This run uses the ASAP7 PDK with modified .lib files. The gates' delay, capacitance and power values were changed, so the results differ from those of the original ASAP7. The other PDK files (.lef, .gds, wire RC) are unchanged.

`config.mk`:
```
export PLATFORM = asap7
export DESIGN_NAME = mvu_pe_acc
export DESIGN_NICKNAME = d
export VERILOG_FILES = /design/src/rtl/mvu_pkg.sv /design/src/rtl/mvu_pe_adder_tree.sv /design/src/rtl/mvu_pe_acc.sv
export SDC_FILE = /design/constraint.sdc
export NUM_CORES = 1
export LEC_CHECK = 0
export BUFFER_PORTS_ARGS = -buffer_cell BUFx2_ASAP7_75t_R
export CAP_MARGIN = 30
export CORE_MARGIN = 2.5
export CORE_UTILIZATION = 40
export CORNER = TC
export CTS_CLUSTER_DIAMETER = 10
export CTS_CLUSTER_SIZE = 20
export DETAILED_ROUTE_END_ITERATION = 10
export GPL_TIMING_DRIVEN = 0
export SYNTH_ARGS = -nofsm -noshare
export SYNTH_HDL_FRONTEND = slang
export SYNTH_SLANG_ARGS = --single-unit
export TC_NLDM_LIB_FILES = /design/modified/asap7sc7p5t_AO_RVT_TT_nldm_211120.lib /design/modified/asap7sc7p5t_INVBUF_RVT_TT_nldm_220122.lib /design/modified/asap7sc7p5t_OA_RVT_TT_nldm_211120.lib /design/modified/asap7sc7p5t_SIMPLE_RVT_TT_nldm_211120.lib /design/modified/asap7sc7p5t_SEQ_RVT_TT_nldm_220123.lib
```
`constraint.sdc`:
```
# times in ps, capacitances in fF
create_clock -name clk -period 293 [get_ports clk]
set_clock_uncertainty 15 [all_clocks]
set_input_delay 29.3 -clock clk [delete_from_list [all_inputs] [get_ports clk]]
set_output_delay 29.3 -clock clk [all_outputs]
set_load 0.5 [all_outputs]
```
`src/rtl/mvu_pkg.sv`:
```
// Shared helpers for the MVU processing-element datapath.
// Latency: none (functions and constants only).
// Backpressure: not applicable.
//
// Contents:
//   cnt_width() - width of a counter that must hold values 0..depth-1.
//   lane_sext() - pull one two's-complement lane out of a packed beat and
//                 sign-extend it to LANE_EXT_W bits.
package mvu_pkg;

    // Working widths for the lane helper. Callers zero-extend their packed
    // beat to LANE_BUF_W and truncate the result back to their own width,
    // so one function serves every parameterisation up to these limits.
    localparam int LANE_BUF_W = 1024;
    localparam int LANE_EXT_W = 64;

    // Counter width for a modulo-depth counter; never narrower than 1 bit
    // so a depth of 1 still yields a legal (constant-zero) register.
    function automatic int cnt_width(input int depth);
        return (depth <= 1) ? 1 : $clog2(depth);
    endfunction

    // Lane idx occupies bits [idx*w +: w]. Shift it down to bit 0, park its
    // sign bit at the top of the word, then shift back arithmetically.
    function automatic logic signed [LANE_EXT_W-1:0] lane_sext(
        input logic [LANE_BUF_W-1:0] data,
        input int                    idx,
        input int                    w
    );
        logic [LANE_EXT_W-1:0] raw;
        raw = LANE_EXT_W'(data >> (idx * w));
        return $signed(raw << (LANE_EXT_W - w)) >>> (LANE_EXT_W - w);
    endfunction

endpackage

```
`src/rtl/mvu_pe_adder_tree.sv`:
```
// Sign-extends every product lane of one beat to TO bits and sums them.
// Latency: 0 cycles (purely combinational; the caller registers the sum).
// Backpressure: none; the output follows in_data every cycle.
//
// Ports:
//   in_data - SIMD packed products, lane i at [i*TDstI +: TDstI]
//   sum     - sum of all lanes, TO bits, two's complement, wraps mod 2^TO
module mvu_pe_adder_tree
    import mvu_pkg::*;
#(
    parameter int SIMD  = 4,
    parameter int TDstI = 2,
    parameter int TO    = 16
) (
    input  logic [SIMD*TDstI-1:0] in_data,
    output logic [TO-1:0]         sum
);

    logic [LANE_BUF_W-1:0] data_ext;

    assign data_ext = LANE_BUF_W'(in_data);

    // A linear chain of adders; synthesis rebalances it into a tree.
    always_comb begin
        sum = '0;
        for (int i = 0; i < SIMD; i++) begin
            sum = sum + TO'(lane_sext(data_ext, i, TDstI));
        end
    end

endmodule

```
`src/rtl/mvu_pe_acc.sv`:
```
// Two-stage PE accumulator: lane sum per beat, then fold SF beats into one dot product.
// Latency: 2 cycles from the accepting edge's input cycle to out_v (one edge per stage).
// Backpressure: out_v && !out_rdy freezes every register and drops in_rdy; nothing is lost.
//
// Ports:
//   clk, rst          - clock; asynchronous active-high reset
//   in_v / in_rdy     - input beat handshake
//   in_data           - SIMD packed TDstI-bit products
//   out_v / out_rdy   - result handshake
//   out_acc           - completed dot product, TO bits, two's complement
module mvu_pe_acc
    import mvu_pkg::*;
#(
    parameter int SIMD  = 4,
    parameter int TDstI = 2,
    parameter int TO    = 16,
    parameter int SF    = 3
) (
    input  logic                  clk,
    input  logic                  rst,
    input  logic                  in_v,
    output logic                  in_rdy,
    input  logic [SIMD*TDstI-1:0] in_data,
    output logic                  out_v,
    input  logic                  out_rdy,
    output logic [TO-1:0]         out_acc
);

    localparam int                CNT_W    = cnt_width(SF);
    localparam logic [CNT_W-1:0]  CNT_LAST = CNT_W'(SF - 1);

    // Flow control
    logic stall;
    logic accept;

    // Combinational lane sum of the incoming beat
    logic [TO-1:0] tree_sum;

    // Stage 1: registered lane sum
    logic          s1_v_q,   s1_v_d;
    logic [TO-1:0] s1_sum_q, s1_sum_d;

    // Stage 2: fold accumulator and result register
    logic [TO-1:0]    acc_q,     acc_d;
    logic [CNT_W-1:0] cnt_q,     cnt_d;
    logic             out_v_q,   out_v_d;
    logic [TO-1:0]    out_acc_q, out_acc_d;
    logic [TO-1:0]    next_sum;

    assign stall  = out_v_q && !out_rdy;
    assign in_rdy = !stall;
    assign accept = in_v && in_rdy;

    mvu_pe_adder_tree #(
        .SIMD  (SIMD),
        .TDstI (TDstI),
        .TO    (TO)
    ) u_adder_tree (
        .in_data (in_data),
        .sum     (tree_sum)
    );

    always_comb begin
        s1_v_d    = s1_v_q;
        s1_sum_d  = s1_sum_q;
        acc_d     = acc_q;
        cnt_d     = cnt_q;
        out_v_d   = out_v_q;
        out_acc_d = out_acc_q;
        next_sum  = '0;

        // Under stall every register keeps its value, including a beat
        // already parked in stage 1, so it is consumed once the stall lifts.
        if (!stall) begin
            s1_v_d = accept;
            if (accept) begin
                s1_sum_d = tree_sum;
            end

            // Not stalled means either no result is pending or it is being
            // taken this cycle; a result loaded below overrides this.
            out_v_d = 1'b0;

            if (s1_v_q) begin
                // Fold beat 0 starts fresh, so acc never needs an explicit
                // clear between folds; overflow wraps mod 2^TO.
                next_sum = (cnt_q == '0) ? s1_sum_q : acc_q + s1_sum_q;

                if (cnt_q == CNT_LAST) begin
                    out_acc_d = next_sum;
                    out_v_d   = 1'b1;
                    cnt_d     = '0;
                end else begin
                    acc_d = next_sum;
                    cnt_d = cnt_q + CNT_W'(1);
                end
            end
        end
    end

    always_ff @(posedge clk or posedge rst) begin
        if (rst) begin
            s1_v_q    <= 1'b0;
            s1_sum_q  <= '0;
            acc_q     <= '0;
            cnt_q     <= '0;
            out_v_q   <= 1'b0;
            out_acc_q <= '0;
        end else begin
            s1_v_q    <= s1_v_d;
            s1_sum_q  <= s1_sum_d;
            acc_q     <= acc_d;
            cnt_q     <= cnt_d;
            out_v_q   <= out_v_d;
            out_acc_q <= out_acc_d;
        end
    end

    assign out_v   = out_v_q;
    assign out_acc = out_acc_q;

endmodule

```
`asap7_excerpts/config.mk`:
```
# From asap7/config.mk (excerpt)
# The design's config.mk overrides what is set with ?=.
export DONT_USE_CELLS          = *x1p*_ASAP7* *xp*_ASAP7*
export DONT_USE_CELLS          += SDF* ICG*
export IO_PLACER_H             ?= M4
export IO_PLACER_V             ?= M5
export PLACE_DENSITY ?= 0.60
export MIN_ROUTING_LAYER       ?= M2
export MIN_CLK_ROUTING_LAYER   ?= M4
export MAX_ROUTING_LAYER       ?= M7
```
`asap7_excerpts/tech.lef`:
```
# From asap7/lef/asap7_tech_1x_201209.lef (excerpt)
LAYER M1
  TYPE ROUTING ;
  DIRECTION VERTICAL ;
  PITCH 0.036 ;
  WIDTH 0.018 ;
END M1
LAYER M2
  TYPE ROUTING ;
  DIRECTION HORIZONTAL ;
  WIDTH 0.018 ;
  PITCH 0.045 0.036 ;
END M2
LAYER M3
  TYPE ROUTING ;
  DIRECTION VERTICAL ;
  PITCH 0.036 ;
  WIDTH 0.018 ;
END M3
LAYER M4
  TYPE ROUTING ;
  DIRECTION HORIZONTAL ;
  PITCH 0.048 ;
  WIDTH 0.024 ;
END M4
LAYER M5
  TYPE ROUTING ;
  DIRECTION VERTICAL ;
  PITCH 0.048 ;
  WIDTH 0.024 ;
END M5
LAYER M6
  TYPE ROUTING ;
  DIRECTION HORIZONTAL ;
  PITCH 0.064 ;
  WIDTH 0.032 ;
END M6
LAYER M7
  TYPE ROUTING ;
  DIRECTION VERTICAL ;
  PITCH 0.064 ;
  WIDTH 0.032 ;
  TYPE ROUTING ;
  DIRECTION VERTICAL ;
END M7
# From asap7/lef/asap7sc7p5t_28_R_1x_220121a.lef (excerpt)
SITE asap7sc7p5t
  CLASS CORE ;
  SIZE 0.054 BY 0.270 ;
END asap7sc7p5t
```
`asap7_excerpts/setRC.tcl`:
```
# From asap7/setRC.tcl (excerpt)
# Resistance in kohm and capacitance in fF, per um of wire. Final timing uses extracted values instead.
set_layer_rc -layer M2 -resistance 4.62311E-02 -capacitance 1.84542E-01
set_layer_rc -layer M3 -resistance 3.63251E-02 -capacitance 1.53955E-01
set_layer_rc -layer M4 -resistance 2.03083E-02 -capacitance 1.89434E-01
set_layer_rc -layer M5 -resistance 1.93005E-02 -capacitance 1.71593E-01
set_layer_rc -layer M6 -resistance 1.18619E-02 -capacitance 1.76146E-01
set_layer_rc -layer M7 -resistance 1.25311E-02 -capacitance 1.47030E-01
set_wire_rc -signal -resistance 3.23151E-02 -capacitance 1.73323E-01
set_wire_rc -clock -resistance 5.13971E-02 -capacitance 1.44549E-01
```
`asap7_excerpts/modified/cells.lib`:
```
/* modified .lib (not the original values) */
/* Excerpt of the modified library that the flow read. Cells: for some kinds of gate, the type with
   the most total area after synthesis of the first run. It also covers part of the worst setup path
   after layout of the first run. Some of that path's arcs have their delay table, with only the
   index points near the path's slews and loads. Where several tables fit an arc's edges, the
   slowest sets its delay; tables that set no delay on this path are left out. Further tables are
   examples, with their first few index points only. Units and nominal conditions, the same in each
   file, are given once. Other cells, attributes and tables are omitted. */
/* /design/modified/asap7sc7p5t_AO_RVT_TT_nldm_211120.lib (modified) */
library (asap7sc7p5t_AO_RVT_TT_nldm_211120) {
  delay_model : table_lookup;
  capacitive_load_unit (1,ff);
  leakage_power_unit : "1pW";
  time_unit : "1ps";
  voltage_unit : "1V";
  nom_voltage : 0.7;
  lu_table_template (delay_template_7x7_x1) {
    variable_1 : input_net_transition;
    variable_2 : total_output_net_capacitance;
  }
  power_lut_template (power_template_7x7_x1) {
    variable_1 : input_transition_time;
    variable_2 : total_output_net_capacitance;
  }
  cell (AO21x1_ASAP7_75t_R) {
    area : 0.08748;
    leakage_power () {
      value : 58.2398;
    }
    pin (Y) {
      direction : output;
      function : "(A1 * A2) + (B)";
      internal_power () {
        related_pin : "B";
        when : "(!A1 * !A2)";
        rise_power (power_template_7x7_x1) {
          index_1 ("5, 10, 20");
          index_2 ("0.72, 1.44, 2.88");
          values ( \
            "0.0788362, 0.0819983, 0.0845871", \
            "0.0755914, 0.0785749, 0.0812588", \
            "0.0724121, 0.0749266, 0.0783136" \
          );
        }
      }
    }
    pin (A1) {
      direction : input;
      capacitance : 0.795116;
      rise_capacitance : 0.795116;
      fall_capacitance : 0.782895;
    }
    pin (A2) {
      direction : input;
      capacitance : 0.815129;
      rise_capacitance : 0.815129;
      fall_capacitance : 0.814542;
    }
    pin (B) {
      direction : input;
      capacitance : 0.816154;
      rise_capacitance : 0.807249;
      fall_capacitance : 0.816154;
    }
  }
  cell (AO22x2_ASAP7_75t_R) {
    area : 0.1458;
    pin (Y) {
      direction : output;
      function : "(A1 * A2) + (B1 * B2)";
      timing () {
        related_pin : "B2";
        timing_sense : positive_unate;
        timing_type : combinational;
        when : "(!A1 * A2 * B1)";
        cell_fall (delay_template_7x7_x1) {
          index_1 ("10, 20");
          index_2 ("1.44, 2.88");
          values ( \
            "14.9707, 16.9458", \
            "16.6854, 18.6435" \
          );
        }
      }
    }
    pin (A1) {
      direction : input;
      capacitance : 0.729577;
      rise_capacitance : 0.729577;
      fall_capacitance : 0.728082;
    }
    pin (A2) {
      direction : input;
      capacitance : 0.79891;
      rise_capacitance : 0.789526;
      fall_capacitance : 0.79891;
    }
    pin (B1) {
      direction : input;
      capacitance : 0.780936;
      rise_capacitance : 0.780936;
      fall_capacitance : 0.768974;
    }
    pin (B2) {
      direction : input;
      capacitance : 0.836394;
      rise_capacitance : 0.836351;
      fall_capacitance : 0.836394;
    }
  }
}
/* /design/modified/asap7sc7p5t_INVBUF_RVT_TT_nldm_220122.lib (modified) */
library (asap7sc7p5t_INVBUF_RVT_TT_nldm_211120) {
  lu_table_template (delay_template_7x7_x1) {
    variable_1 : input_net_transition;
    variable_2 : total_output_net_capacitance;
  }
  cell (BUFx2_ASAP7_75t_R) {
    area : 0.0729;
    leakage_power () {
      value : 72.3058;
    }
    pin (Y) {
      direction : output;
      function : "A";
      timing () {
        related_pin : "A";
        timing_sense : positive_unate;
        timing_type : combinational;
        cell_rise (delay_template_7x7_x1) {
          index_1 ("5, 10");
          index_2 ("1.44, 2.88, 5.76");
          values ( \
            "14.5682, 17.4205, 22.5603", \
            "16.0975, 18.8898, 24.1238" \
          );
        }
      }
    }
    pin (A) {
      direction : input;
      capacitance : 0.603735;
      rise_capacitance : 0.603735;
      fall_capacitance : 0.60368;
    }
  }
  cell (INVx1_ASAP7_75t_R) {
    area : 0.04374;
    leakage_power () {
      value : 31.2069;
    }
    pin (Y) {
      direction : output;
      function : "!A";
      timing () {
        related_pin : "A";
        timing_sense : negative_unate;
        timing_type : combinational;
        cell_rise (delay_template_7x7_x1) {
          index_1 ("20, 40, 80");
          index_2 ("2.88, 5.76");
          values ( \
            "15.6618, 24.0186", \
            "20.8947, 29.5718", \
            "28.6681, 40.1965" \
          );
        }
      }
    }
    pin (A) {
      direction : input;
      capacitance : 0.892696;
      rise_capacitance : 0.892696;
      fall_capacitance : 0.892292;
    }
  }
}
/* /design/modified/asap7sc7p5t_OA_RVT_TT_nldm_211120.lib (modified) */
library (asap7sc7p5t_OA_RVT_TT_nldm_211120) {
  lu_table_template (delay_template_7x7_x1) {
    variable_1 : input_net_transition;
    variable_2 : total_output_net_capacitance;
  }
  cell (OA21x2_ASAP7_75t_R) {
    area : 0.10206;
    leakage_power () {
      value : 88.911;
    }
    pin (Y) {
      direction : output;
      function : "(A1 * B) + (A2 * B)";
      timing () {
        related_pin : "A2";
        timing_sense : positive_unate;
        timing_type : combinational;
        cell_rise (delay_template_7x7_x1) {
          index_1 ("20, 40");
          index_2 ("1.44, 2.88, 5.76");
          values ( \
            "17.557, 20.1522, 24.5999", \
            "21.3205, 23.9513, 28.432" \
          );
        }
      }
    }
    pin (A1) {
      direction : input;
      capacitance : 0.809839;
      rise_capacitance : 0.798832;
      fall_capacitance : 0.809839;
    }
    pin (A2) {
      direction : input;
      capacitance : 0.853941;
      rise_capacitance : 0.852529;
      fall_capacitance : 0.853941;
    }
    pin (B) {
      direction : input;
      capacitance : 0.836075;
      rise_capacitance : 0.836075;
      fall_capacitance : 0.825062;
    }
  }
}
/* /design/modified/asap7sc7p5t_SIMPLE_RVT_TT_nldm_211120.lib (modified) */
library (asap7sc7p5t_SIMPLE_RVT_TT_nldm_211120) {
  lu_table_template (delay_template_7x7_x1) {
    variable_1 : input_net_transition;
    variable_2 : total_output_net_capacitance;
  }
  power_lut_template (power_template_7x7_x1) {
    variable_1 : input_transition_time;
    variable_2 : total_output_net_capacitance;
  }
  cell (AND2x2_ASAP7_75t_R) {
    area : 0.08748;
    leakage_power () {
      value : 89.8716;
    }
    pin (Y) {
      direction : output;
      function : "(A * B)";
      timing () {
        related_pin : "A";
        timing_sense : positive_unate;
        timing_type : combinational;
        cell_rise (delay_template_7x7_x1) {
          index_1 ("5, 10, 20");
          index_2 ("1.44, 2.88, 5.76");
          values ( \
            "13.1465, 15.5707, 19.7825", \
            "13.9659, 16.3828, 20.6109", \
            "15.5278, 17.9405, 22.1578" \
          );
        }
      }
    }
    pin (A) {
      direction : input;
      capacitance : 0.618657;
      rise_capacitance : 0.618657;
      fall_capacitance : 0.601732;
    }
    pin (B) {
      direction : input;
      capacitance : 0.673692;
      rise_capacitance : 0.673312;
      fall_capacitance : 0.673692;
    }
  }
  cell (FAx1_ASAP7_75t_R) {
    area : 0.20412;
    leakage_power () {
      value : 118.826;
    }
    pin (CON) {
      direction : output;
      function : "(!A * !B) + (!A * !CI) + (!B * !CI)";
      timing () {
        related_pin : "B";
        timing_sense : negative_unate;
        timing_type : combinational;
        when : "(A * !CI)";
        cell_fall (delay_template_7x7_x1) {
          index_1 ("20, 40, 80");
          index_2 ("1.44, 2.88");
          values ( \
            "21.5557, 28.8819", \
            "27.0151, 34.4801", \
            "35.339, 44.9798" \
          );
        }
      }
    }
    pin (SN) {
      direction : output;
      function : "(A * B * !CI) + (A * !B * CI) + (!A * B * CI) + (!A * !B * !CI)";
    }
    pin (A) {
      direction : input;
      capacitance : 1.97312;
      rise_capacitance : 1.96915;
      fall_capacitance : 1.97312;
    }
    pin (B) {
      direction : input;
      capacitance : 2.15645;
      rise_capacitance : 2.15553;
      fall_capacitance : 2.15645;
    }
    pin (CI) {
      direction : input;
      capacitance : 1.61402;
      rise_capacitance : 1.61168;
      fall_capacitance : 1.61402;
    }
  }
  cell (NAND2x1_ASAP7_75t_R) {
    area : 0.08748;
    leakage_power () {
      value : 33.7571;
    }
    pin (Y) {
      direction : output;
      function : "(!A) + (!B)";
      timing () {
        related_pin : "A";
        timing_sense : negative_unate;
        timing_type : combinational;
        cell_rise (delay_template_7x7_x1) {
          index_1 ("5, 10, 20");
          index_2 ("0.72, 1.44, 2.88");
          values ( \
            "8.19791, 10.5396, 15.107", \
            "9.55307, 11.9717, 16.5238", \
            "12.4431, 14.8161, 19.4246" \
          );
        }
      }
      internal_power () {
        related_pin : "B";
        rise_power (power_template_7x7_x1) {
          index_1 ("5, 10, 20");
          index_2 ("0.72, 1.44, 2.88");
          values ( \
            "0.160933, 0.167335, 0.17252", \
            "0.154602, 0.159617, 0.165419", \
            "0.148338, 0.152155, 0.157936" \
          );
        }
      }
    }
    pin (A) {
      direction : input;
      capacitance : 1.31694;
      rise_capacitance : 1.31694;
      fall_capacitance : 1.26878;
    }
    pin (B) {
      direction : input;
      capacitance : 1.31714;
      rise_capacitance : 1.31516;
      fall_capacitance : 1.31714;
    }
  }
  cell (NOR2x1_ASAP7_75t_R) {
    area : 0.08748;
    leakage_power () {
      value : 64.009;
    }
    pin (Y) {
      direction : output;
      function : "(!A * !B)";
      timing () {
        related_pin : "A";
        timing_sense : negative_unate;
        timing_type : combinational;
        cell_rise (delay_template_7x7_x1) {
          index_1 ("5, 10, 20");
          index_2 ("0.72, 1.44, 2.88");
          values ( \
            "8.26157, 10.759, 15.6791", \
            "9.60001, 12.1172, 17.0628", \
            "11.7251, 14.526, 19.4982" \
          );
        }
      }
    }
    pin (A) {
      direction : input;
      capacitance : 1.22166;
      rise_capacitance : 1.17577;
      fall_capacitance : 1.22166;
    }
    pin (B) {
      direction : input;
      capacitance : 1.24096;
      rise_capacitance : 1.24096;
      fall_capacitance : 1.23795;
    }
  }
  cell (OR3x1_ASAP7_75t_R) {
    area : 0.08748;
    leakage_power () {
      value : 78.0413;
    }
    pin (Y) {
      direction : output;
      function : "(A) + (B) + (C)";
    }
    pin (A) {
      direction : input;
      capacitance : 0.845858;
      rise_capacitance : 0.845858;
      fall_capacitance : 0.842859;
    }
    pin (B) {
      direction : input;
      capacitance : 0.790879;
      rise_capacitance : 0.774692;
      fall_capacitance : 0.790879;
    }
    pin (C) {
      direction : input;
      capacitance : 0.791288;
      rise_capacitance : 0.773591;
      fall_capacitance : 0.791288;
    }
  }
  cell (OR5x1_ASAP7_75t_R) {
    area : 0.11664;
    pin (Y) {
      direction : output;
      function : "(A) + (B) + (C) + (D) + (E)";
      timing () {
        related_pin : "E";
        timing_sense : positive_unate;
        timing_type : combinational;
        cell_fall (delay_template_7x7_x1) {
          index_1 ("20, 40");
          index_2 ("0.72, 1.44");
          values ( \
            "31.9538, 34.941", \
            "34.086, 37.0822" \
          );
        }
      }
    }
    pin (A) {
      direction : input;
      capacitance : 0.738825;
      rise_capacitance : 0.738825;
      fall_capacitance : 0.736875;
    }
    pin (B) {
      direction : input;
      capacitance : 0.671624;
      rise_capacitance : 0.655163;
      fall_capacitance : 0.671624;
    }
    pin (C) {
      direction : input;
      capacitance : 0.669249;
      rise_capacitance : 0.652316;
      fall_capacitance : 0.669249;
    }
    pin (D) {
      direction : input;
      capacitance : 0.670149;
      rise_capacitance : 0.653569;
      fall_capacitance : 0.670149;
    }
    pin (E) {
      direction : input;
      capacitance : 0.7235;
      rise_capacitance : 0.705718;
      fall_capacitance : 0.7235;
    }
  }
  cell (TIEHIx1_ASAP7_75t_R) {
    area : 0.04374;
    leakage_power () {
      value : 0.47349;
    }
    pin (H) {
      direction : output;
      function : "1";
    }
  }
  cell (XNOR2x2_ASAP7_75t_R) {
    area : 0.16038;
    leakage_power () {
      value : 106.442;
    }
    pin (Y) {
      direction : output;
      function : "(A * B) + (!A * !B)";
    }
    pin (A) {
      direction : input;
      capacitance : 1.3909;
      rise_capacitance : 1.3848;
      fall_capacitance : 1.3909;
    }
    pin (B) {
      direction : input;
      capacitance : 1.3447;
      rise_capacitance : 1.3447;
      fall_capacitance : 1.19515;
    }
  }
  cell (XOR2x2_ASAP7_75t_R) {
    area : 0.16038;
    pin (Y) {
      direction : output;
      function : "(A * !B) + (!A * B)";
      timing () {
        related_pin : "A";
        timing_sense : negative_unate;
        timing_type : combinational;
        when : "B";
        cell_rise (delay_template_7x7_x1) {
          index_1 ("5, 10");
          index_2 ("2.88, 5.76");
          values ( \
            "33.0999, 39.0964", \
            "34.5948, 40.5945" \
          );
        }
      }
    }
    pin (A) {
      direction : input;
      capacitance : 1.3168;
      rise_capacitance : 1.19998;
      fall_capacitance : 1.3168;
    }
    pin (B) {
      direction : input;
      capacitance : 1.39;
      rise_capacitance : 1.39;
      fall_capacitance : 1.379;
    }
  }
}
/* /design/modified/asap7sc7p5t_SEQ_RVT_TT_nldm_220123.lib (modified) */
library (asap7sc7p5t_SEQ_RVT_TT_nldm_220123) {
  lu_table_template (delay_template_7x7) {
    variable_1 : input_net_transition;
    variable_2 : total_output_net_capacitance;
  }
  power_lut_template (passive_power_template_7x1) {
    variable_1 : input_transition_time;
  }
  cell (DFFASRHQNx1_ASAP7_75t_R) {
    area : 0.37908;
    leakage_power () {
      value : 222.187;
    }
    pin (QN) {
      direction : output;
      function : "IQN";
      timing () {
        related_pin : "CLK";
        timing_sense : non_unate;
        timing_type : rising_edge;
        cell_fall (delay_template_7x7) {
          index_1 ("20, 40");
          index_2 ("1.44, 2.88");
          values ( \
            "41.7232, 47.7221", \
            "45.4621, 51.4628" \
          );
        }
      }
    }
    pin (CLK) {
      direction : input;
      capacitance : 0.476786;
      rise_capacitance : 0.476786;
      fall_capacitance : 0.474929;
      internal_power () {
        when : "(!D * !RESETN * !SETN * !QN)";
        rise_power (passive_power_template_7x1) {
          index_1 ("5, 10");
          values ( \
            "0.210941, 0.208645" \
          );
        }
      }
    }
    pin (D) {
      direction : input;
      capacitance : 0.578529;
      rise_capacitance : 0.578529;
      fall_capacitance : 0.575518;
    }
    pin (RESETN) {
      direction : input;
      capacitance : 0.761984;
      rise_capacitance : 0.761984;
      fall_capacitance : 0.759444;
    }
    pin (SETN) {
      direction : input;
      capacitance : 1.11183;
      rise_capacitance : 1.10956;
      fall_capacitance : 1.11183;
    }
    ff (IQN,IQNN) {
      clear : "!SETN";
      clocked_on : "CLK";
      next_state : "!D";
      preset : "!RESETN";
    }
  }
}
```
# results with the modified .lib
## Word level (Yosys, flattened, before mapping)

Cells that the tools add are included.
Widths: inputs -> output; s select.

| word-level totals | value |
|---|---|
| RAM bits | 0 |
| flip-flop bits (word level) | 52 |
| output and inout port bits | 18 |
| logic and storage cells | 27 |
| bits in read-only memories | 0 |
| latch bits | 0 |
| memories | 0 |

| operators by class | value |
|---|---|
| shift-type cells | 0 |
| bitwise logic cells | 2 |
| eq/ne operators | 1 |
| magnitude comparators | 0 |
| multipliers | 0 |
| reduce and logical (&&, ||, !) cells | 9 |
| add/sub/neg operators | 5 |
| muxes and demuxes | 4 |
| divide/modulo/power cells | 0 |

Operators by type and width:

| operator | count |
|---|---|
| $add 16x16->16 | 3 |
| $mux 16 | 1 |
| $reduce_and 3->1 | 2 |
| $reduce_and 2->1 | 2 |
| $add 2x2->3 | 1 |
| $add 2x1->2 const B | 1 |
| $eq 2x2->1 const B | 1 |
| $logic_and 1x1->1 | 2 |
| $logic_not 1->1 | 2 |
| $logic_not 2->1 | 1 |
| $mux 1 | 2 |
| $mux 2 | 1 |
| $not 1->1 | 2 |

## Longest topological paths before layout

Gate-level depths: netlist of the first run.

| logic depth | value |
|---|---|
| depth after elaboration | 5 |
| mapped depth | 10 |
| mapped depth without buffers | 9 |

## Cells and area by module

From an unflattened synthesis of the first run, not the netlist that was laid out.

| unflattened totals | value |
|---|---|
| cell total of the unflattened synthesis | 470 |
| area total of the unflattened synthesis | 62.213 sq um |

Modules (own cells, without submodules):

| module | times used | area an instance (sq um) | cells each |
|---|---|---|---|
| mvu_pe_acc | 1 | 59.107 | 439 |
| mvu_pe_adder_tree | 1 | 3.106 | 31 |

## Least setup slack after synthesis of the first run

OpenSTA, ideal clock, no wires.

| timing path | value |
|---|---|
| path type | reg2reg |
| start | reg s1_sum_q[0] |
| end | reg out_acc_q[12] (netlist: out_acc[12]) |
| required time | 265.8 ps |
| period minus slack after synthesis | 335.4 ps |
| data arrival time | 308.2 ps |
| stages on the path, launching flop included | 11 |
| setup slack | -42.4 ps |
| library setup time | 12.2 ps |
| cells stage by stage | DFFASRHQNx1 BUFx2 NOR2x1 FAx1 MAJx2 OR5x1 AO22x2 OA22x2 XOR2x2 XNOR2x1 OA21x2 |

| on the way | value |
|---|---|
| longest elaborated chain between the ends | 2 |

RTL lines:

| what | line | RTL |
|---|---|---|
| start: declaration | mvu_pe_acc.sv:41 | `logic [TO-1:0] s1_sum_q, s1_sum_d;` |
| start signal: assignment | mvu_pe_acc.sv:111 | `s1_sum_q <= s1_sum_d;` |
| $add 16x16->16 | mvu_pe_acc.sv:87 | `next_sum = (cnt_q == '0) ? s1_sum_q : acc_q + s1_sum_q;` |
| $mux 16 | mvu_pe_acc.sv:87 |  |
| end signal: assignment | mvu_pe_acc.sv:115 | `out_acc_q <= out_acc_d;` |
| end: declaration | mvu_pe_acc.sv:47 | `logic [TO-1:0] out_acc_q, out_acc_d;` |

Every way passes these cells.
A chain may end at the register's enable or synchronous reset.

## Worst setup path after layout of the first run

| timing path | value |
|---|---|
| start | reg acc_q[1] |
| end | reg out_acc_q[12] (netlist: out_acc[12]) |

| on the way | value |
|---|---|
| longest elaborated chain between the ends | 2 |

RTL lines:

| what | line | RTL |
|---|---|---|
| start: declaration | mvu_pe_acc.sv:44 | `logic [TO-1:0] acc_q, acc_d;` |
| start signal: assignment | mvu_pe_acc.sv:105 | `acc_q <= '0;` |
| start signal: assignment | mvu_pe_acc.sv:112 | `acc_q <= acc_d;` |
| $add 16x16->16 | mvu_pe_acc.sv:87 |  |
| $mux 16 | mvu_pe_acc.sv:87 |  |

Every way passes these cells.

## Use of the excerpt's cells after synthesis of the first run

Cells by type:

| cell | count | area (sq um) |
|---|---|---|
| DFFASRHQNx1 | 40 | 15.163 |
| AO21x1 | 40 | 3.499 |
| NAND2x1 | 36 | 3.149 |
| XNOR2x2 | 19 | 3.047 |
| BUFx2 | 30 | 2.187 |
| AND2x2 | 23 | 2.012 |
| OA21x2 | 16 | 1.633 |
| INVx1 | 36 | 1.575 |
| NOR2x1 | 14 | 1.225 |
| OR3x1 | 12 | 1.050 |
| OR5x1 | 8 | 0.933 |
| XOR2x2 | 4 | 0.642 |
| FAx1 | 3 | 0.612 |
| AO22x2 | 1 | 0.146 |
| TIEHIx1 | 1 | 0.044 |
| types not in the excerpt (28) | 118 | 14.186 |
| total | 401 | 51.103 |

## Worst setup path after layout of the first run, arc by arc

With extracted wires. A load is pins plus wire; the timer also models wire resistance, so a delay can differ from the table's value at that load.

| start of the path | value |
|---|---|
| path type | reg2reg |
| clock arrival at the launching flip-flop | 48.4 ps |

Arc by arc:

| cell | pins | edge in and out | wire delay to the input (ps) | input slew (ps) | fanout | output load (fF) | cell delay (ps) | output arrival (ps) |
|---|---|---|---|---|---|---|---|---|
| DFFASRHQNx1 | CLK to QN | rise to fall | 0.0 | 20.5 | 2 | 1.87 | 43.5 | 91.9 |
| INVx1 | A to Y | fall to rise | 0.1 | 20.8 | 2 | 3.18 | 16.6 | 108.7 |
| FAx1 | B to CON | rise to fall | 0.2 | 24.1 | 2 | 1.53 | 23.1 | 131.9 |
| MAJx2 | A to Y | fall to fall | 0.1 | 28.6 | 4 | 4.20 | 33.9 | 165.9 |
| OR5x1 | E to Y | fall to fall | 0.7 | 20.2 | 1 | 0.87 | 32.6 | 199.3 |
| AO22x2 | B2 to Y | fall to fall | 0.0 | 11.3 | 3 | 2.83 | 16.9 | 216.2 |
| OA22x2 | B2 to Y | fall to fall | 0.5 | 9.6 | 1 | 1.65 | 19.5 | 236.1 |
| XOR2x2 | A to Y | fall to rise | 0.3 | 9.3 | 2 | 3.66 | 35.9 | 272.4 |
| XNOR2x1 | B to Y | rise to rise | 0.2 | 21.0 | 1 | 1.06 | 22.0 | 294.6 |
| OA21x2 | A2 to Y | rise to rise | 0.1 | 23.3 | 1 | 0.67 | 16.8 | 311.5 |

| end of the path | value |
|---|---|
| data arrival time | 311.5 ps |
| required time | 316.1 ps |
| setup slack | 4.6 ps |

# results with the modified .lib
==> results of run 1 <==
==> sequential cells by signal, summed over array words and instances, names as in the netlist <==
register and count:
s1_sum_q 4, s1_v_q 1, acc_q 16, out_v 1, cnt_q 2, out_acc 16
==> path summary, 6_finish.rpt <==
path	startpoint	to	depth (start not counted)
max in group asynchronous	rst	s1_sum_q[13]	5
hold reg to reg	out_acc[5]	out_acc[5]	1
setup / recovery	acc_q[1]	out_acc[12]	9
setup reg to reg	acc_q[1]	out_acc[12]	9
min in group asynchronous	rst	out_acc[0]	4
hold / removal	in_v	s1_sum_q[1]	4
==> tightest hold or removal path: stages <==
cell and delay (ps):
BUFx2_ASAP7_75t_R 11, BUFx2_ASAP7_75t_R 17, AND3x1_ASAP7_75t_R 17, AOI21x1_ASAP7_75t_R 4
==> synth_stat cells <==
master	instances	area [µm²]
OR5x1_ASAP7_75t_R	8	0.933
OR3x1_ASAP7_75t_R	12	1.05
OA22x2_ASAP7_75t_R	3	0.437
XNOR2x1_ASAP7_75t_R	3	0.525
OA21x2_ASAP7_75t_R	16	1.63
AND3x1_ASAP7_75t_R	15	1.31
BUFx3_ASAP7_75t_R	4	0.350
AO222x2_ASAP7_75t_R	1	0.175
BUFx4f_ASAP7_75t_R	1	0.117
XOR2x2_ASAP7_75t_R	4	0.642
AOI211x1_ASAP7_75t_R	4	0.700
FAx1_ASAP7_75t_R	3	0.612
NAND2x1_ASAP7_75t_R	36	3.15
MAJx3_ASAP7_75t_R	1	0.146
BUFx4_ASAP7_75t_R	1	0.102
DFFASRHQNx1_ASAP7_75t_R	40	15.2
OAI22x1_ASAP7_75t_R	5	0.729
BUFx12f_ASAP7_75t_R	1	0.262
AOI21x1_ASAP7_75t_R	10	1.17
AO32x1_ASAP7_75t_R	9	1.05
OAI21x1_ASAP7_75t_R	7	0.816
INVx2_ASAP7_75t_R	1	0.0583
OR2x4_ASAP7_75t_R	1	0.117
XNOR2x2_ASAP7_75t_R	19	3.05
OA211x2_ASAP7_75t_R	7	0.816
NAND3x1_ASAP7_75t_R	3	0.481
AO22x2_ASAP7_75t_R	1	0.146
AND4x1_ASAP7_75t_R	13	1.33
MAJx2_ASAP7_75t_R	2	0.262
AND2x2_ASAP7_75t_R	23	2.01
AOI22x1_ASAP7_75t_R	1	0.146
BUFx2_ASAP7_75t_R	30	2.19
OR2x2_ASAP7_75t_R	6	0.525
NOR2x1_ASAP7_75t_R	14	1.22
AO21x1_ASAP7_75t_R	40	3.50
OR4x1_ASAP7_75t_R	7	0.714
AOI221x1_ASAP7_75t_R	3	0.612
AO221x1_ASAP7_75t_R	4	0.583
TIEHIx1_ASAP7_75t_R	1	0.0437
BUFx6f_ASAP7_75t_R	1	0.146
AO22x1_ASAP7_75t_R	3	0.394
INVx1_ASAP7_75t_R	36	1.57
AND5x1_ASAP7_75t_R	1	0.117
==> what timing repair did <==
item | 4_1_cts | 5_1_grt
endpoints found under the setup margin | 10 | 7
resized for setup | 0 | 1
setup buffers | 12 | 2
gates cloned | 0 | 0
pin swaps | 6 | 7
hold endpoints to repair | 7 | 0
hold buffers | 3 | 0
==> routing by layer <==
layer  wire length, µm  track usage
M2                 504        0.130
M3                 572        0.109
M4                 110       0.0177
M5                  19      0.00985
M6                   0            0
M7                   0            0
==> final cells by class <==
| class | instances | area [µm²] | share of cell area |
|---|---|---|---|
| flip-flops and latches | 40 | 15.2 | 0.253 |
| inverters | 37 | 1.63 | 0.0272 |
| plain buffers | 36 | 3.02 | 0.0503 |
| repair buffers | 48 | 4.08 | 0.0680 |
| well taps | 82 | 2.39 | 0.0398 |
| tie cells | 40 | 1.75 | 0.0291 |
| multi-input cells | 285 | 31.2 | 0.520 |
| clock buffers | 7 | 0.787 | 0.0131 |
==> cell families after synthesis <==
logic type      Yosys count  synth area share
simple gates            139             0.254
compound gates          114             0.252
buf+inv                  75            0.0939
flops                    40             0.297
xor+xnor                 26            0.0825
fa+ha+maj                 6            0.0200
other cells               1          0.000856
==> power breakdown <==
group / switching [µW] / internal, µW / total [µW]
combinational: 729 / 481 / 1210
sequential: 51.0 / 212 / 263
clock: 54.9 / 42.4 / 97.3
total: 835 / 735 / 1570
==> stage by stage <==
| step | util | setup slack, ps | power (µW) | instance area [µm²] |
|---|---|---|---|---|
| global route | 0.483 | -2.67 | 1640 | 60.0 |
| global placement | 0.463 | -44.5 | 1420 | 57.5 |
| detailed placement | 0.466 | -46.2 | 1430 | 58.0 |
| finish | 0.483 | 4.55 | 1570 | 60.0 |
| CTS | 0.483 | -5.84 | 1570 | 60.1 |
| floorplan | - | -29.0 | 1270 | 53.0 |
==> impl_summary.md, run 1 <==
Final layout
At the end of the flow, the number of nets in the layout was around 500. The antenna diode count is 0. The most common cell after layout, fill and taps aside is BUFx2_ASAP7_75t_R. From synthesis to final layout, the design area changed by 17.5%. The top cell types in the final layout, fill and taps aside, are 61 x BUFx2_ASAP7_75t_R, 40 x AO21x1_ASAP7_75t_R, 40 x DFFASRHQNx1_ASAP7_75t_R, 40 x TIEHIx1_ASAP7_75t_R, 36 x INVx1_ASAP7_75t_R. In the final layout, the share of cells above drive strength 1 is 0.361. Counting the fill cells in the layout gives approximately 720.

The post-layout instance count excluding filler cells is approximately 580.

Critical path
The worst setup slack for register-to-register paths is about 4.6 ps. The type of element launching the critical path is a flip-flop. STA puts the critical path data required time at approximately 320 ps. The arrival time of data at the critical path endpoint is roughly 310 ps. The cell with the largest stage delay on the worst path is DFFASRHQNx1_ASAP7_75t_R. Traced cell by cell, the critical path runs through INVx1, FAx1, MAJx2, OR5x1, AO22x2, OA22x2, XOR2x2, XNOR2x1, OA21x2. The critical-path maximum fanout is 4. The maximum single-stage delay on the critical path is roughly 44 ps. STA classifies the critical path endpoint as a flip-flop. The number of buffer and inverter stages on the critical path is 1.

Among cell families on the critical path, the largest total delay comes from XOR/XNOR gates. The class of the most critical setup path is flip-flop to flip-flop.

Placed design
In this run, placement finished with an instance count of 553. The detailed placement HPWL is ~910 µm. The congestion estimate from routability-driven global placement came to roughly 0.58. Port buffering added 29 buffers.

Drt
After the first detailed-routing iteration, the DRC count stood at 85. The routed wire length per instance is 2.10 µm. Detailed routing inserted a total of ~4,000 vias. The routed design has ~1200 µm of wire. The detail route stage leaves a number of antenna-violating nets equal to 0. The vias per cell is between 6 and 7. Before antenna repair, the detailed router went through 4 iterations. In the routed design, unresolved DRC markers number 0.

Run status
The flow ran to the end, and the final reports show no timing, DRC or antenna violations.

Timing
Of the available clock period, the critical path in the final layout requires 0.984. Across all hold checks on the routed design, the worst slack comes to around 5.4 ps. The final count of pins violating max slew is 0. The final number of hold-violating endpoints is 0.

The highest achievable clock rate is about 3500 MHz. Setup violations remaining at the end of the flow were counted as 0. At the pin with the least slew margin, the transition time is ~120 ps. In the final timing run, aggregate negative setup slack is 0 ps. The worst path in the final design needs a cycle of roughly 290 ps, including I/O delays and setup. Setup repair after global routing could not meet its margin everywhere. In this run the tightest slew margin relative to its limit is 0.629.

Power and ir drop
The leakage power is 0.0235 µW. The largest voltage drop on the vdd net is ~11,000 µV. The total power divided by cell area is about 26,000 mW/mm².

Floorplanning
The die span in x is approximately 16 µm. The I/O pin count is 30. The vertical extent of the die is roughly 16 µm. The initialized floorplan defines between 40 and 50 standard-cell rows. For this configuration, the core starts out at a cell density of 0.411. The core region is about 120 µm².

The floorplan step defined a die boundary enclosing between 200 and 300 µm².

Min path
The class of the tightest hold or removal check is input port to flip-flop.

Synth
The share of the Yosys chip area taken by registers is 0.297. The cell count after synthesis is 401. The synthesized netlist contains between 40 and 50 unique library cells. A synthesized cell averages roughly 0.13 µm². The number of warnings printed during yosys synthesis is 1.

The register bit total from synthesis is 40. After synthesis the cells add up to roughly 51 µm².

Global route
The total overflow left after global routing is 0. The all-layer global routing usage is 0.0551. The number of global-route vias before repair was approximately 3,600. The first global-routing pass estimated between 1500 and 2000 µm of wire. The maximum number of pins on one net before global-route repair is 22.

Clock network
The later pin in the worst-skew pair is clocked with a latency of 49 ps. The buffer levels on the longest clock path is 2. The clock root buffer is BUFx4_ASAP7_75t_R. The level count of the clock H-tree is 2.

TritonCTS built the clock tree. After clock tree synthesis, the clock-pin slew on the worst setup and hold paths is between 20 and 25 ps. The number of sinks handled by clock tree synthesis is 40. The number of buffers created by CTS is 5.

Run
The max-capacitance violation count is 0.
Power figures use the tool's default switching activity.
==> run 2, diff against run 1 <==
--- a/config.mk
+++ b/config.mk
@@ -10,10 +10,12 @@
 export CORE_MARGIN = 2.5
 export CORE_UTILIZATION = 40
 export CORNER = TC
+export CTS_BUF_LIST = BUFx8_ASAP7_75t_R
 export CTS_CLUSTER_DIAMETER = 10
 export CTS_CLUSTER_SIZE = 20
 export DETAILED_ROUTE_END_ITERATION = 10
 export GPL_TIMING_DRIVEN = 0
+export RECOVER_POWER = 50
 export SYNTH_ARGS = -nofsm -noshare
 export SYNTH_HDL_FRONTEND = slang
 export SYNTH_SLANG_ARGS = --single-unit
# results with the modified .lib
==> run 2 against run 1 <==
Non-clock buffer count shrank 2; global-route usage about the same; first-iteration DRC count increased by 46%; sequential power about the same; register-to-register slack is essentially flat; largest power group unchanged; clock-buffer cell count shrank 2; clock power grew 14%; power up 0.71%; the flow now finishes with violations (hold timing).
==> impl_summary.md, run 2 (same netlist as run 1, synthesis figures left out) <==
Run
The max-capacitance violation count is 0 (unchanged).

Power and ir drop
The total power divided by cell area came to 26,500 mW/mm² (+1.2%). The leakage power is 0.0232 µW (-1.0%). The largest voltage drop on the vdd net was 11,400 µV (+1.7%).

Drt
The post-route DRC violation count is 0 (unchanged). The total detailed-routing wirelength is 1210 µm (about the same). The number of iterations in the first detailed-routing pass was 2 (-2). The vias per cell is 6.98 (-0.15%). The DRC marker count from the first detailed-route iteration came to 124 (+46%). The routed wire length per instance is 2.10 µm (+0.27%). The total number of vias came to 3,998 (-0.50%).

The final antenna-violating net count was 0 (unchanged).

Final layout
From synthesis to final layout, the design area changed by 16.9%. The antenna diode count is 0 (unchanged). The final design area excluding fillers was 59.7 µm² (-0.49%). The proportion of layout cells with a drive suffix above 1 is 0.356 (-0.00464). The post-layout net count came to 506 (-0.39%). The library cell used most frequently in the layout, excluding fill and tap cells, is BUFx2_ASAP7_75t_R. The core occupancy in the finished layout came to 0.481 (-0.00234). In the layout the commonest cells are 61 x BUFx2_ASAP7_75t_R, 40 x AO21x1_ASAP7_75t_R, 40 x DFFASRHQNx1_ASAP7_75t_R, 40 x TIEHIx1_ASAP7_75t_R, 37 x INVx1_ASAP7_75t_R.

Critical path
The class of the most critical setup path is flip-flop to flip-flop. The required time of the worst setup path was 309 ps (-7 ps). The critical-path maximum fanout is 4 (unchanged). The worst setup path is launched from a flip-flop. STA classifies the critical path endpoint as a flip-flop. The arrival time of data at the critical path endpoint is 303 ps (-8 ps).

Clock network
TritonCTS built the clock tree. The insertion delay of the later-clocked pin in the worst-skew pair is 42 ps (-7 ps). The buffer levels on the longest clock path came to 2 (unchanged). The number of buffers created by CTS is 5 (unchanged).

The clock root buffer is BUFx8_ASAP7_75t_R. The CTS clock-pin slew for the worst setup and hold paths is 14 ps (-6 ps). The number of sinks handled by clock tree synthesis came to 40 (unchanged). The level count of the clock H-tree is 2 (unchanged).

Floorplanning
The effective utilization at floorplan came to 0.411 (unchanged). The area of the die is 266 µm² (unchanged). The number of placement rows is 41 (unchanged). The vertical extent of the die came to 16.3 µm (unchanged).

The die span in x is 16.3 µm (unchanged). The core region area is 124 µm² (unchanged). The I/O pin count was 30 (unchanged).

Timing
Setup repair after global routing could not meet its margin everywhere. The minimum clock period is 288 ps (-0.766 ps). The portion of the clock cycle consumed by the worst path in the final layout was 0.982 (-0.00261). The worst slew margin relative to its limit is 0.637 (+0.00710). The final count of pins violating max slew is 0 (unchanged).

The final-report setup violation count came to 0 (unchanged). The worst hold slack came to -4.32 ps (-9.72 ps). The transition time at the pin with the least slew margin came to 116 ps (-2.27 ps). The highest achievable clock rate was 3480 MHz (+0.27%). The final number of hold-violating endpoints was 4 (+4).

Placed design
The instance area at placement is 58.0 µm² (unchanged). The count of buffers inserted at the top-level ports is 29 (unchanged). The detailed placement HPWL came to 907 µm (unchanged).

The final weighted congestion in routability-driven placement is 0.580 (unchanged).

Global route
The all-layer global routing usage came to 0.0551 (about the same). The number of global-route vias before repair is 3,611 (+0.33%). The final global-route overflow total is 0 (unchanged).

The wire length of the first global-routing pass is 1910 µm (about the same). The maximum number of pins on one net before global-route repair is 22 (unchanged).

Run status
The final reports fail on hold timing. The run finished, with violations left.

Min path
The worst hold path belongs to the class input port to asynchronous set/reset pin.
[run 2: cell count changes in the layout (fill, tap and decap cells not counted)]
| cell | before | now |
|---|---|---|
| BUFx10_ASAP7_75t_R | 2 | 0 |
| BUFx12f_ASAP7_75t_R | 2 | 1 |
| BUFx3_ASAP7_75t_R | 17 | 16 |
| BUFx4_ASAP7_75t_R | 6 | 1 |
| BUFx8_ASAP7_75t_R | 0 | 5 |
| INVx1_ASAP7_75t_R | 36 | 37 |
| INVx2_ASAP7_75t_R | 1 | 2 |
[run 2: final cells by class]
type	instances	area, µm²
flip-flops and latches	40	15.2
inverters	37	1.63
repair buffers	46	3.60
clock inverters	2	0.102
plain buffers	36	3.02
multi-input cells	285	31.2
clock buffers	5	0.875
well taps	82	2.39
fillers	729	64.6
tie cells	40	1.75
[run 2: layer usage]
layer,GRT usage,wire (µm),up-vias,part of all wire
M7,0,0,-,0
M6,0,0,0,0
M5,0.0108,19,0,0.016
M4,0.0173,107,17,0.089
M3,0.109,573,213,0.48
M2,0.130,504,2238,0.42
M1,-,-,1530,-
[run 2: power breakdown]
part	switching, µW	leakage (µW)	internal (µW)
Combinational	729	0.0172	478
Sequential	51.0	0.00538	213
Clock	59.0	0.000679	52.4
[run 2: stage by stage]
step                total power [µW]  worst slack, ps  cells  setup TNS (ps)
floorplan                       1270            -29.0    440           -78.4
finish                          1580             5.32    573               0
detailed placement              1430            -46.2    553            -247
global placement                1420            -44.5    551            -233
CTS                             1590            -5.51    574           -9.91
global route                    1650            -2.04    573           -2.99
[run 2: worst max-delay path: stages (launching register included)]
cell and delay (ps):
DFFASRHQNx1_ASAP7_75t_R 48, NOR2x2_ASAP7_75t_R 14, FAx1_ASAP7_75t_R 20, MAJx2_ASAP7_75t_R 34
OR5x1_ASAP7_75t_R 32, AO22x2_ASAP7_75t_R 18, OA22x2_ASAP7_75t_R 19, XOR2x2_ASAP7_75t_R 36
XNOR2x1_ASAP7_75t_R 22, OA21x2_ASAP7_75t_R 17
[run 2: final timing paths]
kind	from	end	slack, ps	cells past startpoint
min reg2reg	out_acc[5]	out_acc[5]	25	1
max in group asynchronous	rst	out_acc[10]	197	4
max	s1_sum_q[0]	out_acc[12]	5	9
min in group clk	out_rdy	cnt_q[0]	13	4
min	rst	out_acc[0]	-4	3
max reg2reg	s1_sum_q[0]	out_acc[12]	5	9
[run 2: what timing repair did]
item | in CTS | in global routing
pin swaps | 6 | 4
endpoints found under the setup margin | 10 | 7
hold buffers | 2 | 0
resized for setup | 0 | 1
hold endpoints to repair | 6 | 0
setup buffers | 12 | 1
==> run 3, diff against run 2 <==
==> constraint.sdc (replaced) <==
# times in ps, capacitances in fF
create_clock -name clk -period 250 [get_ports clk]
set_clock_uncertainty 15 [all_clocks]
set_input_delay 62.5 -clock clk [delete_from_list [all_inputs] [get_ports clk]]
set_output_delay 62.5 -clock clk [all_outputs]
set_load 0.5 [all_outputs]
# results with the modified .lib
==> run 3 against run 2 <==
The run ends with setup timing unresolved; clock power rose by 40%; clock-buffer cell count up 2; sequential power is 20% higher; design area up 8.3%; hold slack better by 29 ps; via count up 2.8%.
==> impl_summary.md, run 3 (same netlist as run 1, synthesis figures left out) <==
Run
The max-capacitance violation count is 0 (unchanged).

Floorplanning
The area of the die is 266 µm² (unchanged). The number of placement rows is 41 (unchanged). The core region area is 124 µm² (unchanged).

The die span in x is 16.3 µm (unchanged). The vertical extent of the die is 16.3 µm (unchanged). The effective utilization at floorplan is 0.411 (unchanged).

The I/O pin count came to 30 (unchanged).

Power and ir drop
The switching fraction of total power came to 0.510 (-0.0204). The part of the power in combinational logic is 0.765 (+0.002). The total power divided by cell area is 31,000 mW/mm² (+17%).

The switching component of the power is 1020 µW (+22%). The clock network fraction of total power is 0.077 (+0.007). The sequential share of power is 0.157 (-0.010). The internal power of the cells is 983 µW (+32%). The largest voltage drop on the vdd net is 14,400 µV (+26%).

The leakage power is 0.0275 µW (+18%).

Clock network
The buffer levels on the longest clock path was 2 (unchanged). The TritonCTS clock tree is built. The clock root buffer is BUFx8_ASAP7_75t_R. The quantity of hold-fixing buffers added after cts was 0 (-2). The insertion delay of the later-clocked pin in the worst-skew pair was 42 ps (about the same). The CTS clock-pin slew for the worst setup and hold paths is 15 ps (about the same). The number of buffers created by CTS is 5 (unchanged). The level count of the clock H-tree came to 2 (unchanged). The number of sinks handled by clock tree synthesis is 40 (unchanged).

Timing
The worst slew margin relative to its limit came to 0.737 (+0.100). The highest achievable clock rate is 3450 MHz (-0.73%). The final number of hold-violating endpoints is 0 (-4). The portion of the clock cycle consumed by the worst path in the final layout came to 1.16 (+0.177). Setup repair after global routing could not meet its margin everywhere. The final count of pins violating max slew is 0 (unchanged). The transition time at the pin with the least slew margin is 84.2 ps (-32.1 ps). The worst hold slack is 24.4 ps (+28.7 ps).

The final worst slack is -39.8 ps (-45.1 ps). The minimum clock period is 290 ps (+2.11 ps). The final-report setup violation count is 19 (+19). The setup TNS was -406 ps (-406 ps).

Final layout
The antenna diode count is 0 (unchanged). The final-layout fill cell count is 719 (-1.4%). The post-layout net count is 538 (+6.3%).

From synthesis to final layout, the design area changed by 26.6%. The proportion of layout cells with a drive suffix above 1 is 0.426 (+0.0692). Leaving out fill and tap cells, the most frequent cells in the layout are 47 x BUFx3_ASAP7_75t_R, 46 x BUFx2_ASAP7_75t_R, 40 x DFFASRHQNx1_ASAP7_75t_R, 40 x TIEHIx1_ASAP7_75t_R, 39 x AO21x1_ASAP7_75t_R. Leaving out fill and tap cells, the most frequent cell in the layout is BUFx3_ASAP7_75t_R.

Run status
The checks that failed: setup timing. The run finished, with violations left.

Drt
The total number of vias is 4,111 (+2.8%). The total detailed-routing wirelength is 1240 µm (+2.5%). The vias per cell was 6.78 (-2.8%). The number of iterations in the first detailed-routing pass is 4 (+2). The DRC marker count from the first detailed-route iteration was 128 (+3.2%).

The final antenna-violating net count is 0 (unchanged). The routed wire length per instance is 2.04 µm (-3.1%). The post-route DRC violation count came to 0 (unchanged).

Min path
Counting instances, the worst hold path has a depth of 1. The endpoint of the worst hold-timing path is out_acc[5]. The tightest min-delay check is of the flip-flop to flip-flop type. In this run the most critical hold path is launched from out_acc[5].

Placed design
The minimum setup slack after placement is -91.2 ps (-44.9 ps). The detailed placement HPWL is 900 µm (-0.79%). The count of buffers inserted at the top-level ports was 29 (unchanged). The final weighted congestion in routability-driven placement is 0.574 (-1.0%).

Critical path
The arrival time of data at the critical path endpoint is 305 ps (about the same). The critical-path maximum fanout is 5 (+1). Walking the worst path, the cells encountered are INVx2, FAx1, MAJx2, OR5x1, AO22x2, OA22x2, XOR2x2, XNOR2x1, OA21x2. The maximum single-stage delay on the critical path is 50 ps (about the same). The endpoint of the lowest-slack register-to-register path is out_acc[12].

The number of buffer and inverter stages on the critical path is 1 (+1). The launch instance of the worst register-to-register path is acc_q[1]. STA classifies the critical path endpoint as a flip-flop.

The required time of the worst setup path is 265 ps (-44 ps). The number of cell instances on the worst register-to-register path is 9 (unchanged). The worst setup slack for register-to-register paths is -40 ps (-45 ps). The cell with the largest stage delay on the worst path is DFFASRHQNx1_ASAP7_75t_R. In this design, the largest share of critical-path delay is due to XOR/XNOR gates. The critical path in this run is classified as flip-flop to flip-flop.

The type of element launching the critical path is a flip-flop.

Global route
The wire length of the first global-routing pass was 1880 µm (-1.3%). The all-layer global routing usage is 0.0545 (-0.000590). The number of global-route vias before repair is 3,543 (-1.9%). The maximum number of pins on one net before global-route repair is 22 (unchanged). The final global-route overflow total was 0 (unchanged).
## run 3: cell count changes in the layout (fill, tap and decap cells not counted), sizes merged
cell,before,now
BUF,87,121
INV,39,38
## run 3: routing by layer
layer	GRT usage	wire length [µm]
M7	0	0
M6	0	0
M5	0.00955	19
M4	0.0170	124
M3	0.108	594
M2	0.130	495
## run 3: power groups by stage
| stage | registers [µW] | logic (µW) | clock network [µW] |
|---|---|---|---|
| floorplan | 309 | 1190 | 0 |
| global placement | 314 | 1360 | 0 |
| detailed placement | 315 | 1370 | 0 |
| CTS | 312 | 1470 | 158 |
| global route | 321 | 1600 | 165 |
| finish | 316 | 1540 | 155 |
## run 3: worst max-delay path by stage
stage                      from     endpoint  cells after the start
floorplan           s1_sum_q[1]  out_acc[12]                      9
CTS                    acc_q[1]  out_acc[12]                      9
detailed placement   in_data[4]  s1_sum_q[2]                      8
global placement    s1_sum_q[1]  out_acc[12]                      9
global route           acc_q[1]  out_acc[12]                      9
finish                 acc_q[1]  out_acc[12]                      9
## run 3: final cells by class
class | instances | area [µm²] | share of cell area
Timing Repair Buffer | 80 | 7.39 | 0.114
Inverter | 37 | 1.72 | 0.0266
Multi-Input combinational cell | 285 | 31.7 | 0.490
Sequential cell | 40 | 15.2 | 0.234
Clock buffer | 7 | 1.22 | 0.0189
Buffer | 34 | 3.32 | 0.0514
Tap cell | 82 | 2.39 | 0.0369
Tie cell | 40 | 1.75 | 0.0270
Clock inverter | 1 | 0.0583 | 0.000901
## run 3: repair_timing
item | in CTS | in global routing
setup buffers | 24 | 26
pin swaps | 20 | 32
gates resized for setup | 32 | 17
cloned | 0 | 1
setup endpoints to repair | 29 | 22
## run 3: worst reg2reg max path: stages (launching register included)
cell                     delay (ps)
DFFASRHQNx1_ASAP7_75t_R          50
INVx2_ASAP7_75t_R                14
FAx1_ASAP7_75t_R                 21
MAJx2_ASAP7_75t_R                35
OR5x1_ASAP7_75t_R                31
AO22x2_ASAP7_75t_R               17
OA22x2_ASAP7_75t_R               20
XOR2x2_ASAP7_75t_R               37
XNOR2x1_ASAP7_75t_R              22
OA21x2_ASAP7_75t_R               17
## run 3: metrics by stage
stage | cell area [µm²] | total power (µW) | util | instances
global placement | 57.8 | 1670 | 0.465 | 551
global route | 64.7 | 2090 | 0.521 | 606
CTS | 62.6 | 1940 | 0.504 | 583
finish | 64.7 | 2010 | 0.521 | 606
floorplan | 53.3 | 1500 | - | 440
detailed placement | 58.3 | 1680 | 0.469 | 553
